File: config.mk
export PLATFORM = asap7
export DESIGN_NAME = serial_tx_scheduler
export DESIGN_NICKNAME = d
export VERILOG_FILES = /design/src/rtl/serial_tx_pkg.sv /design/src/rtl/rr_arbiter.sv /design/src/rtl/serial_tx_scheduler.sv
export SDC_FILE = /design/constraint.sdc
export NUM_CORES = 1
export LEC_CHECK = 0
export BUFFER_PORTS_ARGS = -buffer_cell BUFx2_ASAP7_75t_R
export CORE_ASPECT_RATIO = 1.1
export CORE_UTILIZATION = 38
export CORNER = BC
export CTS_BUF_LIST = BUFx4_ASAP7_75t_R BUFx8_ASAP7_75t_R
export CTS_CLUSTER_DIAMETER = 5
export DETAILED_ROUTE_END_ITERATION = 8
export PLACE_DENSITY_LB_ADDON = 0.05
export SLEW_MARGIN = 20
export SYNTH_ARGS = -nofsm -noshare
export SYNTH_HDL_FRONTEND = slang
export SYNTH_HIERARCHICAL = 1
export SYNTH_MINIMUM_KEEP_SIZE = 0
export SYNTH_SLANG_ARGS = --single-unit
File: constraint.sdc
# times in ps, capacitances in fF
create_clock -name CLK -period 375 [get_ports CLK]
set_clock_uncertainty 5 [all_clocks]
set_input_delay 75 -clock CLK [delete_from_list [all_inputs] [get_ports CLK]]
set_output_delay 75 -clock CLK [all_outputs]
set_load 2 [all_outputs]
File: src/rtl/serial_tx_pkg.sv
`default_nettype none
// ============================================================================
// Module   : serial_tx_pkg
// Purpose  : State encoding and line levels shared by the serial TX scheduler.
// Revision : 1.0 - initial release
// ============================================================================
package serial_tx_pkg;

  typedef enum logic [2:0] {
    IDLE   = 3'd0,
    START  = 3'd1,
    DATA   = 3'd2,
    PARITY = 3'd3,
    STOP   = 3'd4
  } state_t;

  localparam logic LINE_IDLE   = 1'b1;
  localparam logic START_LEVEL = 1'b0;
  localparam logic STOP_LEVEL  = 1'b1;

endpackage
`default_nettype wire

File: src/rtl/rr_arbiter.sv
`default_nettype none
// ============================================================================
// Module   : rr_arbiter
// Purpose  : Combinational round-robin pick; search begins at i_pointer and wraps.
// Revision : 1.0 - initial release
// ============================================================================
module rr_arbiter #(
  parameter int NUM_REQ = 2
) (
  input  logic [NUM_REQ-1:0]         i_req_valid,
  input  logic [$clog2(NUM_REQ)-1:0] i_pointer,
  input  logic                       i_enable,
  output logic [NUM_REQ-1:0]         o_grant,
  output logic [$clog2(NUM_REQ)-1:0] o_win_id,
  output logic                       o_any
);

  localparam int PW = $clog2(NUM_REQ);

  logic [PW:0] w_sum;

  always_comb begin
    o_grant  = '0;
    o_win_id = '0;
    o_any    = 1'b0;
    w_sum    = '0;
    for (int k = 0; k < NUM_REQ; k++) begin
      // One extra bit keeps pointer+offset from overflowing before the wrap.
      w_sum = {1'b0, i_pointer} + (PW+1)'(k);
      if (w_sum >= (PW+1)'(NUM_REQ)) begin
        w_sum = w_sum - (PW+1)'(NUM_REQ);
      end
      if (i_enable && !o_any && i_req_valid[w_sum[PW-1:0]]) begin
        o_any                     = 1'b1;
        o_grant[w_sum[PW-1:0]]    = 1'b1;
        o_win_id                  = w_sum[PW-1:0];
      end
    end
  end

endmodule
`default_nettype wire

File: src/rtl/serial_tx_scheduler.sv
`default_nettype none
// ============================================================================
// Module   : serial_tx_scheduler
// Purpose  : Round-robin shares one LSB-first framed serial line between
//            NUM_REQ producers. Define SERIAL_TX_PARITY_EN for an even-parity bit.
// Revision : 1.0 - initial release
// ============================================================================
module serial_tx_scheduler
  import serial_tx_pkg::*;
#(
  parameter int NUM_REQ      = 2,
  parameter int DATA_W       = 8,
  parameter int CLKS_PER_BIT = 4
) (
  input  logic                        CLK,
  input  logic                        RST,
  input  logic [NUM_REQ-1:0]          REQ_VALID,
  input  logic [NUM_REQ*DATA_W-1:0]   REQ_DATA,
  output logic [NUM_REQ-1:0]          REQ_READY,
  output logic                        SER_OUT,
  output logic                        SER_EN,
  output logic [$clog2(NUM_REQ)-1:0]  GRANT_ID,
  output logic                        BUSY,
  output logic                        DONE
);

  localparam int PW = $clog2(NUM_REQ);
  localparam int CW = $clog2(CLKS_PER_BIT) + 1;
  localparam int IW = $clog2(DATA_W) + 1;
  localparam logic [CW-1:0] CNT_LAST = CW'(CLKS_PER_BIT - 1);
  localparam logic [IW-1:0] IDX_LAST = IW'(DATA_W - 1);
  localparam logic [PW-1:0] PTR_LAST = PW'(NUM_REQ - 1);

  state_t              r_state;
  state_t              w_state_next;
  logic [CW-1:0]       r_cnt;
  logic [IW-1:0]       r_bit_idx;
  logic [DATA_W-1:0]   r_shift;
  logic [DATA_W-1:0]   w_shift_next;
  logic [PW-1:0]       r_ptr;
  logic [PW-1:0]       r_grant_id;
  logic [PW-1:0]       w_win;
  logic [NUM_REQ-1:0]  w_grant;
  logic                w_any;
  logic                w_arb_en;
  logic                w_tick_last;
  logic                w_ser_next;
  logic                w_en_next;
  logic                r_ser_out;
  logic                r_ser_en;
  logic                r_done;
  logic [DATA_W-1:0]   w_words [NUM_REQ];
  logic [DATA_W-1:0]   w_word;
`ifdef SERIAL_TX_PARITY_EN
  logic                r_parity;
`endif

  genvar gi;
  generate
    for (gi = 0; gi < NUM_REQ; gi++) begin : g_unpack
      assign w_words[gi] = REQ_DATA[gi*DATA_W +: DATA_W];
    end
  endgenerate

  // Reset gates arbitration so no accept strobe is seen while RST is held.
  assign w_arb_en    = (r_state == IDLE) && !RST;
  assign w_word      = w_words[w_win];
  assign w_tick_last = (r_cnt == CNT_LAST);

  rr_arbiter #(
    .NUM_REQ (NUM_REQ)
  ) u_arb (
    .i_req_valid (REQ_VALID),
    .i_pointer   (r_ptr),
    .i_enable    (w_arb_en),
    .o_grant     (w_grant),
    .o_win_id    (w_win),
    .o_any       (w_any)
  );

  always_ff @(posedge CLK) begin
    if (RST) begin
      r_state <= IDLE;
    end else begin
      r_state <= w_state_next;
    end
  end

  always_comb begin
    w_state_next = r_state;
    case (r_state)
      IDLE:   if (w_any) w_state_next = START;
      START:  if (w_tick_last) w_state_next = DATA;
      DATA: begin
        if (w_tick_last && (r_bit_idx == IDX_LAST)) begin
`ifdef SERIAL_TX_PARITY_EN
          w_state_next = PARITY;
`else
          w_state_next = STOP;
`endif
        end
      end
`ifdef SERIAL_TX_PARITY_EN
      PARITY: if (w_tick_last) w_state_next = STOP;
`endif
      STOP:   if (w_tick_last) w_state_next = IDLE;
      default: w_state_next = IDLE;
    endcase
  end

  always_comb begin
    w_shift_next = r_shift;
    if (w_any) begin
      w_shift_next = w_word;
    end else if ((r_state == DATA) && w_tick_last) begin
      w_shift_next = {1'b0, r_shift[DATA_W-1:1]};
    end
  end

  // Line level is computed from next state so the registered pin lines up with it.
  always_comb begin
    w_ser_next = LINE_IDLE;
    w_en_next  = (w_state_next != IDLE);
    case (w_state_next)
      START:  w_ser_next = START_LEVEL;
      DATA:   w_ser_next = w_shift_next[0];
`ifdef SERIAL_TX_PARITY_EN
      PARITY: w_ser_next = r_parity;
`endif
      STOP:   w_ser_next = STOP_LEVEL;
      default: w_ser_next = LINE_IDLE;
    endcase
  end

  always_ff @(posedge CLK) begin
    if (RST) begin
      r_cnt      <= '0;
      r_bit_idx  <= '0;
      r_shift    <= '0;
      r_ptr      <= '0;
      r_grant_id <= '0;
      r_ser_out  <= LINE_IDLE;
      r_ser_en   <= 1'b0;
      r_done     <= 1'b0;
`ifdef SERIAL_TX_PARITY_EN
      r_parity   <= 1'b0;
`endif
    end else begin
      r_cnt     <= ((r_state == IDLE) || w_tick_last) ? '0 : r_cnt + CW'(1);
      r_shift   <= w_shift_next;
      r_ser_out <= w_ser_next;
      r_ser_en  <= w_en_next;
      r_done    <= (r_state == STOP) && w_tick_last;
      if (r_state != DATA) begin
        r_bit_idx <= '0;
      end else if (w_tick_last) begin
        r_bit_idx <= (r_bit_idx == IDX_LAST) ? '0 : r_bit_idx + IW'(1);
      end
      if (w_any) begin
        r_grant_id <= w_win;
        r_ptr      <= (w_win == PTR_LAST) ? '0 : w_win + PW'(1);
`ifdef SERIAL_TX_PARITY_EN
        r_parity   <= ^w_word;
`endif
      end
    end
  end

  assign REQ_READY = w_grant;
  assign SER_OUT   = r_ser_out;
  assign SER_EN    = r_ser_en;
  assign GRANT_ID  = r_grant_id;
  assign BUSY      = (r_state != IDLE);
  assign DONE      = r_done;

endmodule
`default_nettype wire

==> metrics.md, run 1 <==
| Metric | Value |
|---|---|
| Initial standard-cell utilization of the core | 38.8% |
| Tcrit/Tclk final | approximately 82% |
| Worst reg2reg setup slack | slightly above 100 ps |
| Shortest period the worst path allows | 307 ps |
| Fraction of final layout cells sized beyond drive strength 1 | around two fifths |
| Setup TNS Final | 0 ps |
| Async SR Flop Fraction | 0% |
| First-pass iteration count of the detailed router | 3 |
| Sinks on the clock net | 23 |
| Net count after synthesis | 178 |
| Critical path peak fanout | 17 |
| Postcts setup bufs | 0 |
| Share of the synthesized area in the top cell type | 35.4% |
| Mean instance size in the synthesized netlist | 0.120 µm² |
| Kind of end point of the critical path | output pin |
| Final-report hold violation count | 0 |
| Standby leakage power | roughly 13 nW |
| Maximum achievable frequency | about 3300 MHz |
| M3 wirelength from detailed routing | between 150 and 200 µm |
| Clock tree buffer depth | 2 |
| Final Instance Area | 21.8 µm² |
| Routed length on M2 | roughly 140 µm |
| Area of the placeable core | 48.8 µm² |
| Most frequent cell after synthesis | INVx1_ASAP7_75t_R |
| Post-cts repair resize count | 0 |
| Total number of yosys warnings | 33 |
| M4 Use GR | under 10% |
| Part of the Yosys area used for sequential elements | between 30% and 40% |
| Area used by sequential logic in the layout | approximately 6.7 µm² |
| Vias in the first global route | 1,304 |
| M2 layer usage reported by global route | 11.6% |
| CTS tree | built |
| Count of pins over their slew limit | 0 |
| Remaining routing DRC violations | 0 |
| Site Rows | 27 |
| Number of CTS-inserted buffers | 3 |
| M4 routed WL | ~17 µm |
| Net load switching power | between 0.00005 and 0.00006 W |
| Pwr Density | 8880 mW/mm² |
| Cell types with the largest area share after synthesis | DFFHQNx1_ASAP7_75t_R, AND2x2_ASAP7_75t_R, AOI211x1_ASAP7_75t_R |
| Clk network pwr share | between 20% and 30% |
| Maximum vdd drop | 1670 µV |
| Setup Slack @ Placement | between 60 and 70 ps |
| Start of the worst register-to-register path | r_state[0]$_SDFF_PP0_ |
| Routed Wire Length | 329 µm |
| Top cell type by total area after synthesis | DFFHQNx1_ASAP7_75t_R |
| Internal power consumption | approximately 0.00014 W |
| Area of combinational cells with multiple inputs | roughly 10 µm² |
| Count of max-cap constraint violations | 0 |
| Wirelength per Cell | around 1.4 µm |
| Total global-route track usage | between 5 and 6% |
| Hold-fix buffers at CTS | 0 |
| Number of diodes added for antenna fixing | 0 |
| Overall die height | around 9.4 µm |
| Worst setup startpoint | RST |
| Dominant synthesized flop cell | DFFHQNx1_ASAP7_75t_R |
| Proportion of power drawn by flip-flops and latches | approximately 52% |
| Worst slew margin relative to its limit | approximately 70% |
| Unique masters post-synth | 27 |
| Status | completed |
| Clock latency reported for the late side of the worst-skew pair | 40 ps |
| Busiest grt layer | M2 |
| Vias per cell | 5.66 |
| Hold crit path type | register to register |
| Ports placed on the boundary | 27 |
| Layout area overhead | 15.3% |
| Kind of start point of the critical path | input port |
| Number of nets in the layout | around 200 |
| Post-synthesis sequential element count | 23 |
| Die Width | between 8 and 9 µm |
| Via count | roughly 1,300 |
| Hold path startpoint | r_bit_idx[3]$_SDFFE_PP0P_ |
| # fillers | about 270 |
| Minimum setup slack in the final design | between 60 and 70 ps |
| WP data arrival | roughly 230 ps |
| Cell chosen for the clock root | BUFx4_ASAP7_75t_R |
| Leftover overflow at the end of global routing | 0 |
| Worst Tran Pin Value | 95.6 ps |
| Number of failing setup endpoints in the final timing report | 0 |
| Kind of critical path | input port to output pin |
| Placement Cell Area | 21.4 µm² |
| Combinational power share | 20.5% |
| H-tree Lvls | 1 |
| M3 Usage GRT | 9.77% |
| First-pass GRT wire length | roughly 550 µm |
| 1st-iter DRT viols | 32 |
| RSZ-0062 raised after global routing | no |
| Switching part of the total | 27.8% |
| Half-perimeter wire length of the detailed placement result | ~250 µm |
| Number of cells produced by synthesis | ~160 |
| Number of antenna-violating nets in the routed design | 0 |
| Required time worst endpoint | 295 ps |
| Ranking of synthesized cells by instance count | INVx1_ASAP7_75t_R, DFFHQNx1_ASAP7_75t_R, AND2x2_ASAP7_75t_R |
| Die footprint | 82.1 µm² |
| Final Wtd Congestion | around 0.52 |
| Combined area of all synthesized cells | around 19 µm² |
| Pin count of the biggest net entering global routing | 20 |
| I/O Buffers | 26 |
| Clock-pin slew on the worst setup and hold paths | ~20 ps |
-- layout make-up --
class,instances,area share [%]
Clock buffer,3,1.40
Tap cell,54,7.21
Timing Repair Buffer,26,8.68
Clock inverter,1,0.401
Multi-Input combinational cell,96,46.0
Inverter,28,5.61
Sequential cell,23,30.7
-- power groups by stage --
stage / clock (W) / sequential (W) / combinational [W]
after floorplan: 0 / 0.000104 / 0.0000344
after global placement: 0 / 0.000105 / 0.0000397
after detailed placement: 0 / 0.000105 / 0.0000400
after CTS: 0.0000542 / 0.000101 / 0.0000401
after global routing: 0.0000561 / 0.000102 / 0.0000419
final: 0.0000528 / 0.000101 / 0.0000397
-- placed cells by master, fill, tap and decap left out, types with 2 or more instances in the layout --
cell	Yosys	layout
BUFx4_ASAP7_75t_R	0	3
OR3x1_ASAP7_75t_R	3	3
INVx1_ASAP7_75t_R	28	28
AND3x1_ASAP7_75t_R	12	12
OR5x1_ASAP7_75t_R	2	2
BUFx2_ASAP7_75t_R	8	26
AOI21x1_ASAP7_75t_R	3	3
AO21x1_ASAP7_75t_R	4	4
AND4x1_ASAP7_75t_R	3	3
OA21x2_ASAP7_75t_R	9	9
NOR2x1_ASAP7_75t_R	5	5
OAI21x1_ASAP7_75t_R	2	2
AOI211x1_ASAP7_75t_R	7	7
OR4x1_ASAP7_75t_R	3	3
AND2x2_ASAP7_75t_R	15	15
NAND2x1_ASAP7_75t_R	12	12
OA211x2_ASAP7_75t_R	8	8
DFFHQNx1_ASAP7_75t_R	23	23
-- logic make-up after synthesis --
kind of cell	count (synthesis)	share of synthesized area, %
simple gates	60	29.4
buf+inv	39	11.6
xor+xnor	1	0.847
compound gates	35	22.7
flops	23	35.4
-- worst max-delay path, cell delays in order --
cell and delay, ps:
BUFx2_ASAP7_75t_R 20, INVx1_ASAP7_75t_R 30, AND2x2_ASAP7_75t_R 28, OA211x2_ASAP7_75t_R 47
BUFx2_ASAP7_75t_R 25
-- per-layer routing --
metal	vias to the layer above	share of wire (%)
M7	-	0
M5	0	5.2
M6	0	0
M1	564	-
M3	43	47
M4	16	5.2
M2	684	43
-- worst paths after layout --
| check | endpoint | depth (start not counted) |
|---|---|---|
| max reg2reg | r_shift[3]$_SDFFE_PP0P_ | 7 |
| min reg2reg | r_bit_idx[3]$_SDFFE_PP0P_ | 2 |
| min | r_bit_idx[3]$_SDFFE_PP0P_ | 2 |
| max | REQ_READY[1] | 5 |
-- flip-flops by register name (all words and copies together), names as in the netlist --
name / flops
DONE: 1
GRANT_ID: 1
SER_EN: 1
SER_OUT: 1
r_bit_idx: 4
r_cnt: 3
r_ptr: 1
r_shift: 8
r_state: 3
-- through the flow --
stage / util, % / instances / hold slack, ps / total power [W]
after global placement: 43.9 / 227 / 37.1 / 0.000145
after CTS: 44.7 / 231 / 37.6 / 0.000196
after global routing: 44.7 / 231 / 41.0 / 0.000200
after floorplan: - / 158 / 34.8 / 0.000138
final: 44.7 / 231 / 37.0 / 0.000194
after detailed placement: 43.9 / 227 / 37.1 / 0.000145
Power figures use the tool's default switching activity.
==> run 2, diff against run 1 <==
--- a/config.mk
+++ b/config.mk
@@ -5,6 +5,7 @@
 export SDC_FILE = /design/constraint.sdc
 export NUM_CORES = 1
 export LEC_CHECK = 0
+export ABC_AREA = 1
 export BUFFER_PORTS_ARGS = -buffer_cell BUFx2_ASAP7_75t_R
 export CORE_ASPECT_RATIO = 1.1
 export CORE_UTILIZATION = 38
==> constraint.sdc (replaced) <==
# times in ps, capacitances in fF
create_clock -name CLK -period 290 [get_ports CLK]
set_clock_uncertainty 5 [all_clocks]
set_input_delay 58 -clock CLK [delete_from_list [all_inputs] [get_ports CLK]]
set_output_delay 58 -clock CLK [all_outputs]
set_load 2 [all_outputs]
==> metrics.md, run 2 <==
| Metric | Value |
|---|---|
| Status | completed (unchanged) |
| Number of diodes added for antenna fixing | 0 (unchanged) |
| Post-route non-filler standard cell count | 226 (was 231) |
| Most frequent cell after synthesis | INVx1_ASAP7_75t_R (unchanged) |
| Net count after synthesis | 167 (was 178) |
| Initial standard-cell utilization of the core | 40.0% (was 38.8%) |
| Layout area overhead | 18.7% (was 15.3%) |
| First-pass GRT wire length | 530 µm (was 548 µm) |
| Leftover overflow at the end of global routing | 0 (unchanged) |
| Cell chosen for the clock root | BUFx4_ASAP7_75t_R (unchanged) |
| Overall die height | 9.34 µm (was 9.40 µm) |
| Clock tree buffer depth | 2 (unchanged) |
| Share of the synthesized area in the top cell type | 36.0% (was 35.4%) |
| Mean instance size in the synthesized netlist | 0.127 µm² (was 0.120 µm²) |
| WP data arrival | 181 ps (was 227 ps) |
| Most frequent cells in the layout | INVx1_ASAP7_75t_R, BUFx2_ASAP7_75t_R, DFFHQNx1_ASAP7_75t_R, NAND2x1_ASAP7_75t_R, NOR2x1_ASAP7_75t_R (was INVx1_ASAP7_75t_R, BUFx2_ASAP7_75t_R, DFFHQNx1_ASAP7_75t_R, AND2x2_ASAP7_75t_R) |
| Top Registers | r_shift x8, r_bit_idx x4 (unchanged) |
| Unique masters post-synth | 28 (was 27) |
| Async SR Flop Fraction | 0% (unchanged) |
| RSZ-0062 raised after global routing | no (unchanged) |
| CTS tree | built (unchanged) |
| Count of max-cap constraint violations | 0 (unchanged) |
| Number of antenna-violating nets in the routed design | 0 (unchanged) |
| Via count | 1,226 (was 1,307) |
| Number of failing setup endpoints in the final timing report | 0 (unchanged) |
| Critical path peak fanout | 4 (was 17) |
| Number of nets in the layout | 195 (was 198) |
| Cell total after placement | 222 (was 227) |
| Ports placed on the boundary | 27 (unchanged) |
| Area of combinational cells with multiple inputs | 10.0 µm² (about the same) |
| Final Wtd Congestion | 0.537 (was 0.522) |
| Chain of cells forming the critical path | AND2x2, AND3x1, NAND2x1, NOR2x1, BUFx2 (was BUFx2, INVx1, AND2x2, OA211x2, BUFx2) |
| Commonest non-fill, non-tap cell in the layout | INVx1_ASAP7_75t_R (unchanged) |
| H-tree Lvls | 1 (unchanged) |
| Shortest period the worst path allows | about 240 ps |
| Wirelength per Cell | 1.36 µm (was 1.42 µm) |
| Number of CTS-inserted buffers | 3 (unchanged) |
| 1st-iter DRT viols | 6 (was 32) |
| Dominant synthesized flop cell | DFFHQNx1_ASAP7_75t_R (unchanged) |
| Standby leakage power | 12.4 nW (was 12.8 nW) |
| Maximum achievable frequency | between 4000 and 5000 MHz |
| Area used by sequential logic in the layout | 6.71 µm² (unchanged) |
| Hold crit path type | input port to register (was register to register) |
| Kind of start point of the critical path | register (was input port) |
| I/O Buffers | 26 (unchanged) |
| Postcts setup bufs | 0 (unchanged) |
| Number of cells produced by synthesis | 147 (was 158) |
| Buffering stage count on the worst path with inverters included | 1 (was 3) |
| # fillers | 236 (was 268) |
| Slowest cell on the critical path | DFFHQNx1_ASAP7_75t_R (was OA211x2_ASAP7_75t_R) |
| Die footprint | 81.1 µm² (was 82.1 µm²) |
| Slowest Stage Delay on Critical Path | 48 ps (was 47 ps) |
| Clock-pin slew on the worst setup and hold paths | 19 ps (was 20 ps) |
| Maximum vdd drop | 2560 µV (was 1670 µV) |
| Ranking of synthesized cells by instance count | INVx1_ASAP7_75t_R, DFFHQNx1_ASAP7_75t_R, NAND2x1_ASAP7_75t_R, NOR2x1_ASAP7_75t_R, NOR2x2_ASAP7_75t_R (was INVx1_ASAP7_75t_R, DFFHQNx1_ASAP7_75t_R, AND2x2_ASAP7_75t_R) |
| Pin count of the biggest net entering global routing | 13 (was 20) |
| Worst slew margin relative to its limit | 83.8% (was 70.1%) |
| Pwr Density | 12,000 mW/mm² (was 8880 mW/mm²) |
| Routed Wire Length | 307 µm (was 329 µm) |
| Flip-flop count of the largest register, all copies and words added | 8 (unchanged) |
| Area of the placeable core | 46.6 µm² (was 48.8 µm²) |
| Final-report hold violation count | 0 (unchanged) |
| Site Rows | 26 (was 27) |
| Remaining routing DRC violations | 0 (unchanged) |
| Cell types with the largest area share after synthesis | DFFHQNx1_ASAP7_75t_R, NOR2x2_ASAP7_75t_R, INVx1_ASAP7_75t_R (was DFFHQNx1_ASAP7_75t_R, AND2x2_ASAP7_75t_R, AOI211x1_ASAP7_75t_R) |
| Clock latency reported for the late side of the worst-skew pair | 40 ps (about the same) |
| Worst Tran Pin Value | 51.9 ps (was 95.6 ps) |
| Final core occ | 47.4% (was 44.7%) |
| Count of pins over their slew limit | 0 (unchanged) |
| Kind of end point of the critical path | output pin (unchanged) |
| Top cell type by total area after synthesis | DFFHQNx1_ASAP7_75t_R (unchanged) |
| Sinks on the clock net | 23 (unchanged) |
| Biggest register | r_shift (unchanged) |
| Vias in the first global route | 1,193 (was 1,304) |
| Post-cts repair resize count | 0 (unchanged) |
| Combined area of all synthesized cells | 18.6 µm² (was 18.9 µm²) |
| Vias per cell | 5.42 (was 5.66) |
| Kind of critical path | register to output pin (was input port to output pin) |
| Hold-fix buffers at CTS | 0 (unchanged) |
| Half-perimeter wire length of the detailed placement result | 249 µm (was 254 µm) |
| First-pass iteration count of the detailed router | 2 (was 3) |
| Tcrit/Tclk final | between 80% and 90% |
| Post-synthesis sequential element count | 23 (unchanged) |
| Total number of yosys warnings | 33 (unchanged) |
| Setup TNS Final | 0 ps (unchanged) |
| Required time worst endpoint | 227 ps (was 295 ps) |
| Critical path's top delay family | simple AND/OR/NAND/NOR gates (was buffers and inverters) |
| Die Width | 8.68 µm (was 8.73 µm) |
| Fraction of final layout cells sized beyond drive strength 1 | 37.4% (was 38.4%) |
| Total global-route track usage | 5.03% (was 5.06%) |
| Part of the Yosys area used for sequential elements | 36.0% (was 35.4%) |
run 2: area by class of cell:
class                      count  share of cell area [%]
tap                           52                    6.86
inverter                      32                    6.79
sequential                    23                    30.3
clock buffer                   4                    1.85
multi-input combinational     88                    45.2
timing repair buffer          27                    8.97
run 2: path summary, 6_finish.rpt:
kind / from / endpoint / slack, ps / depth (start not counted)
setup / recovery: r_state[2]$_SDFF_PP0_ / REQ_READY[1] / 46 / 5
hold / removal: REQ_DATA[6] / r_shift[6]$_SDFFE_PP0P_ / 28 / 3
setup reg to reg: r_state[2]$_SDFF_PP0_ / r_shift[7]$_SDFFE_PP0P_ / 55 / 9
hold reg to reg: r_bit_idx[3]$_SDFFE_PP0P_ / r_bit_idx[3]$_SDFFE_PP0P_ / 40 / 2
run 2: cell families (layout without fill, tap and decap cells):
kind of cell	Yosys count	count (layout)	synth area share, %
AOI/OAI and AO/OA	31	31	21.0
and+or+nand+nor	57	57	32.6
buffers and inverters	36	63	10.3
DFF	23	23	36.0
run 2: worst min-delay path, stage by stage:
cell and delay (ps):
BUFx2_ASAP7_75t_R 11, AOI211x1_ASAP7_75t_R 10, NOR2x1_ASAP7_75t_R 7
run 2: power breakdown:
part | internal [W] | total (W) | switching (W)
sequential | 0.000130 | 0.000135 | 0.00000460
combinational | 0.0000267 | 0.0000607 | 0.0000340
clock | 0.0000331 | 0.0000702 | 0.0000370
total | 0.000190 | 0.000266 | 0.0000756
run 2: routing by layer:
layer | vias up | GRT usage [%] | share of wire (%) | wire, µm
M1 | 519 | - | - | -
M2 | 631 | 12.6 | 45 | 138
M3 | 62 | 8.02 | 40 | 122
M4 | 14 | 2.36 | 11 | 34
M5 | 0 | 1.80 | 3.9 | 12
M6 | 0 | 0 | 0 | 0
M7 | - | 0 | 0 | 0
run 2: per-stage QoR:
stage	hold WS, ps	power [W]	setup slack [ps]	cell area (µm²)
floorplan	38.2	0.000190	48.1	18.6
global placement	39.0	0.000200	36.7	21.7
detailed placement	39.1	0.000200	31.8	21.7
CTS	28.3	0.000267	45.0	22.1
global route	27.5	0.000273	41.4	22.1
finish	28.1	0.000266	45.5	22.1
==> run 3, diff against run 2 <==
--- a/config.mk
+++ b/config.mk
@@ -5,7 +5,7 @@
 export SDC_FILE = /design/constraint.sdc
 export NUM_CORES = 1
 export LEC_CHECK = 0
-export ABC_AREA = 1
+export ABC_AREA = 0
 export BUFFER_PORTS_ARGS = -buffer_cell BUFx2_ASAP7_75t_R
 export CORE_ASPECT_RATIO = 1.1
 export CORE_UTILIZATION = 38
==> constraint.sdc (replaced) <==
# times in ps, capacitances in fF
create_clock -name CLK -period 253 [get_ports CLK]
set_clock_uncertainty 5 [all_clocks]
set_input_delay 50.6 -clock CLK [delete_from_list [all_inputs] [get_ports CLK]]
set_output_delay 50.6 -clock CLK [all_outputs]
set_load 2 [all_outputs]
==> metrics.md, run 3 (synthesis results as in run 1) <==
| Metric | Value |
|---|---|
| Area of the placeable core | 48.8 µm² (was 46.6 µm²) |
| Layout area overhead | 20.0% (was 18.7%) |
| Number of failing setup endpoints in the final timing report | 0 (unchanged) |
| Pin count of the biggest net entering global routing | 18 (was 13) |
| Sinks on the clock net | 23 (unchanged) |
| Vias in the first global route | 1,428 (was 1,193) |
| H-tree Lvls | 1 (unchanged) |
| Clock-pin slew on the worst setup and hold paths | 20 ps (was 19 ps) |
| Routed Wire Length | 359 µm (was 307 µm) |
| Total power | 0.000296 W (was 0.000266 W) |
| Area of combinational cells with multiple inputs | 10.0 µm² (about the same) |
| Count of max-cap constraint violations | 0 (unchanged) |
| Slowest Stage Delay on Critical Path | 42 ps (was 48 ps) |
| Critical path's top delay family | flip-flops (was simple AND/OR/NAND/NOR gates) |
| M3 Usage GRT | 11.4% (was 8.02%) |
| Maximum achievable frequency | 4280 MHz |
| Hold-fix buffers at CTS | 0 (unchanged) |
| 1st-iter DRT viols | 3 (was 6) |
| Standby leakage power | 13.8 nW (was 12.4 nW) |
| Clock latency reported for the late side of the worst-skew pair | 40 ps (about the same) |
| Total global-route track usage | 5.79% (was 5.03%) |
| Final Wtd Congestion | 0.500 (was 0.537) |
| Die Width | 8.73 µm (was 8.68 µm) |
| Required time worst endpoint | 197 ps (was 227 ps) |
| Leftover overflow at the end of global routing | 0 (unchanged) |
| Biggest register | r_shift (unchanged) |
| WP data arrival | 178 ps (was 181 ps) |
| Slowest cell on the critical path | DFFHQNx1_ASAP7_75t_R (unchanged) |
| Tcrit/Tclk final | 92.3% |
| Remaining routing DRC violations | 0 (unchanged) |
| Post-cts repair resize count | 0 (unchanged) |
| Count of pins over their slew limit | 0 (unchanged) |
| Placement Cell Area | 22.1 µm² (was 21.7 µm²) |
| Minimum setup slack in the final design | 19.6 ps (was 45.5 ps) |
| Ports placed on the boundary | 27 (unchanged) |
| Busiest grt layer | M2 (unchanged) |
| Status | completed (unchanged) |
| First-pass iteration count of the detailed router | 4 (was 2) |
| First-pass GRT wire length | 620 µm (was 530 µm) |
| Fraction of final layout cells sized beyond drive strength 1 | 41.7% (was 37.4%) |
| Kind of critical path | register to output pin (unchanged) |
| M4 Use GR | 1.05% (was 2.36%) |
| Most frequent cells in the layout | INVx1_ASAP7_75t_R, BUFx2_ASAP7_75t_R, DFFHQNx1_ASAP7_75t_R, AND2x2_ASAP7_75t_R (was INVx1_ASAP7_75t_R, BUFx2_ASAP7_75t_R, DFFHQNx1_ASAP7_75t_R, NAND2x1_ASAP7_75t_R, NOR2x1_ASAP7_75t_R) |
| M2 layer usage reported by global route | 13.5% (was 12.6%) |
| Buffering stage count on the worst path with inverters included | 2 (was 1) |
| Overall die height | 9.40 µm (was 9.34 µm) |
| Start of the worst register-to-register path | r_state[2]$_SDFF_PP0_ (unchanged) |
| Via count | 1,380 (was 1,226) |
| Hold path startpoint | RST (was REQ_DATA[6]) |
| Flip-flop count of the largest register, all copies and words added | 8 (unchanged) |
| Worst Tran Pin Value | 87.5 ps (was 51.9 ps) |
| Top Registers | r_shift x8, r_bit_idx x4 (unchanged) |
| Hold crit path type | input port to register (unchanged) |
| I/O Buffers | 26 (unchanged) |
| # fillers | 289 (was 236) |
| Critical path peak fanout | 5 (was 4) |
| Number of CTS-inserted buffers | 3 (unchanged) |
| Setup TNS Final | 0 ps (unchanged) |
| Commonest non-fill, non-tap cell in the layout | INVx1_ASAP7_75t_R (unchanged) |
| Kind of end point of the critical path | output pin (unchanged) |
| Worst slew margin relative to its limit | 72.6% (was 83.8%) |
| Setup Slack @ Placement | 25.4 ps (was 31.8 ps) |
| Final-report hold violation count | 0 (unchanged) |
| Number of antenna-violating nets in the routed design | 0 (unchanged) |
| Final Instance Area | 22.7 µm² (was 22.1 µm²) |
| RSZ-0062 raised after global routing | no (unchanged) |
| Cell chosen for the clock root | BUFx4_ASAP7_75t_R (unchanged) |
| Kind of start point of the critical path | register (unchanged) |
| Vias per cell | 5.73 (was 5.42) |
| Postcts setup bufs | 2 (was 0) |
| Number of nets in the layout | 208 (was 195) |
| Half-perimeter wire length of the detailed placement result | 278 µm (was 249 µm) |
| Area used by sequential logic in the layout | 6.71 µm² (unchanged) |
| Pwr Density | 13,000 mW/mm² (was 12,000 mW/mm²) |
| CTS tree | built (unchanged) |
| Wirelength per Cell | 1.49 µm (was 1.36 µm) |
| Initial standard-cell utilization of the core | 38.8% (was 40.0%) |
| Clock tree buffer depth | 2 (unchanged) |
| Maximum vdd drop | 2730 µV (was 2560 µV) |
| Chain of cells forming the critical path | AND3x1, AND2x2, OA211x2, BUFx3, BUFx2 (was AND2x2, AND3x1, NAND2x1, NOR2x1, BUFx2) |
| Shortest period the worst path allows | approximately 230 ps |
| Die footprint | 82.1 µm² (was 81.1 µm²) |
| Site Rows | 27 (was 26) |
| Worst reg2reg setup slack | 46 ps (was 55 ps) |
| Number of diodes added for antenna fixing | 0 (unchanged) |
| Worst setup startpoint | r_state[2]$_SDFF_PP0_ (unchanged) |
run 3: changes by cell type in the layout (fill, tap and decap cells not counted), moves of 5 or more:
cell                 previous run  this run
AND2x2_ASAP7_75t_R              4        15
NOR2x2_ASAP7_75t_R             10         0
BUFx3_ASAP7_75t_R               1        10
AO22x1_ASAP7_75t_R              8         0
OA21x2_ASAP7_75t_R              1         9
NOR2x1_ASAP7_75t_R             12         5
OA211x2_ASAP7_75t_R             3         8
run 3: layout make-up:
cell class	instances	area share, %
multi-input combinational	96	44.2
sequential	23	29.5
inverter	28	5.39
tap	54	6.93
timing repair buffer	36	12.2
clock buffer	4	1.80
run 3: through the flow:
step | cells | util [%] | hold slack (ps)
final | 241 | 46.5 | 27.9
after detailed placement | 235 | 45.3 | 38.9
after floorplan | 158 | - | 34.8
after CTS | 241 | 46.5 | 27.9
after global placement | 235 | 45.3 | 37.9
after global routing | 241 | 46.5 | 28.3
run 3: path summary, 6_finish.rpt:
| check | end | depth (start not counted) |
|---|---|---|
| setup reg to reg | r_shift[2]$_SDFFE_PP0P_ | 7 |
| setup / recovery | REQ_READY[1] | 5 |
| hold / removal | r_shift[7]$_SDFFE_PP0P_ | 3 |
| hold reg to reg | r_bit_idx[3]$_SDFFE_PP0P_ | 2 |
run 3: worst register-to-register path, stage by stage, from the launching register on:
cell and delay (ps):
DFFHQNx1_ASAP7_75t_R 42, AND3x1_ASAP7_75t_R 22, AND2x2_ASAP7_75t_R 18, OA21x2_ASAP7_75t_R 18, INVx1_ASAP7_75t_R 34, BUFx3_ASAP7_75t_R 31, AOI211x1_ASAP7_75t_R 11, OA21x2_ASAP7_75t_R 19
run 3: where the power goes:
part	internal [W]	total, W	leakage, nW	switching (W)
Combinational	0.0000352	0.0000664	9.78	0.0000312
Sequential	0.000145	0.000149	3.74	0.00000329
Clock	0.0000380	0.0000813	0.304	0.0000433
run 3: routing by layer:
layer	vias to the layer above	wire length (µm)	share of wire, %
M1	584	-	-
M7	-	0	0
M4	14	17	4.7
M3	50	164	46
M6	0	0	0
M5	0	14	3.9
M2	732	163	45
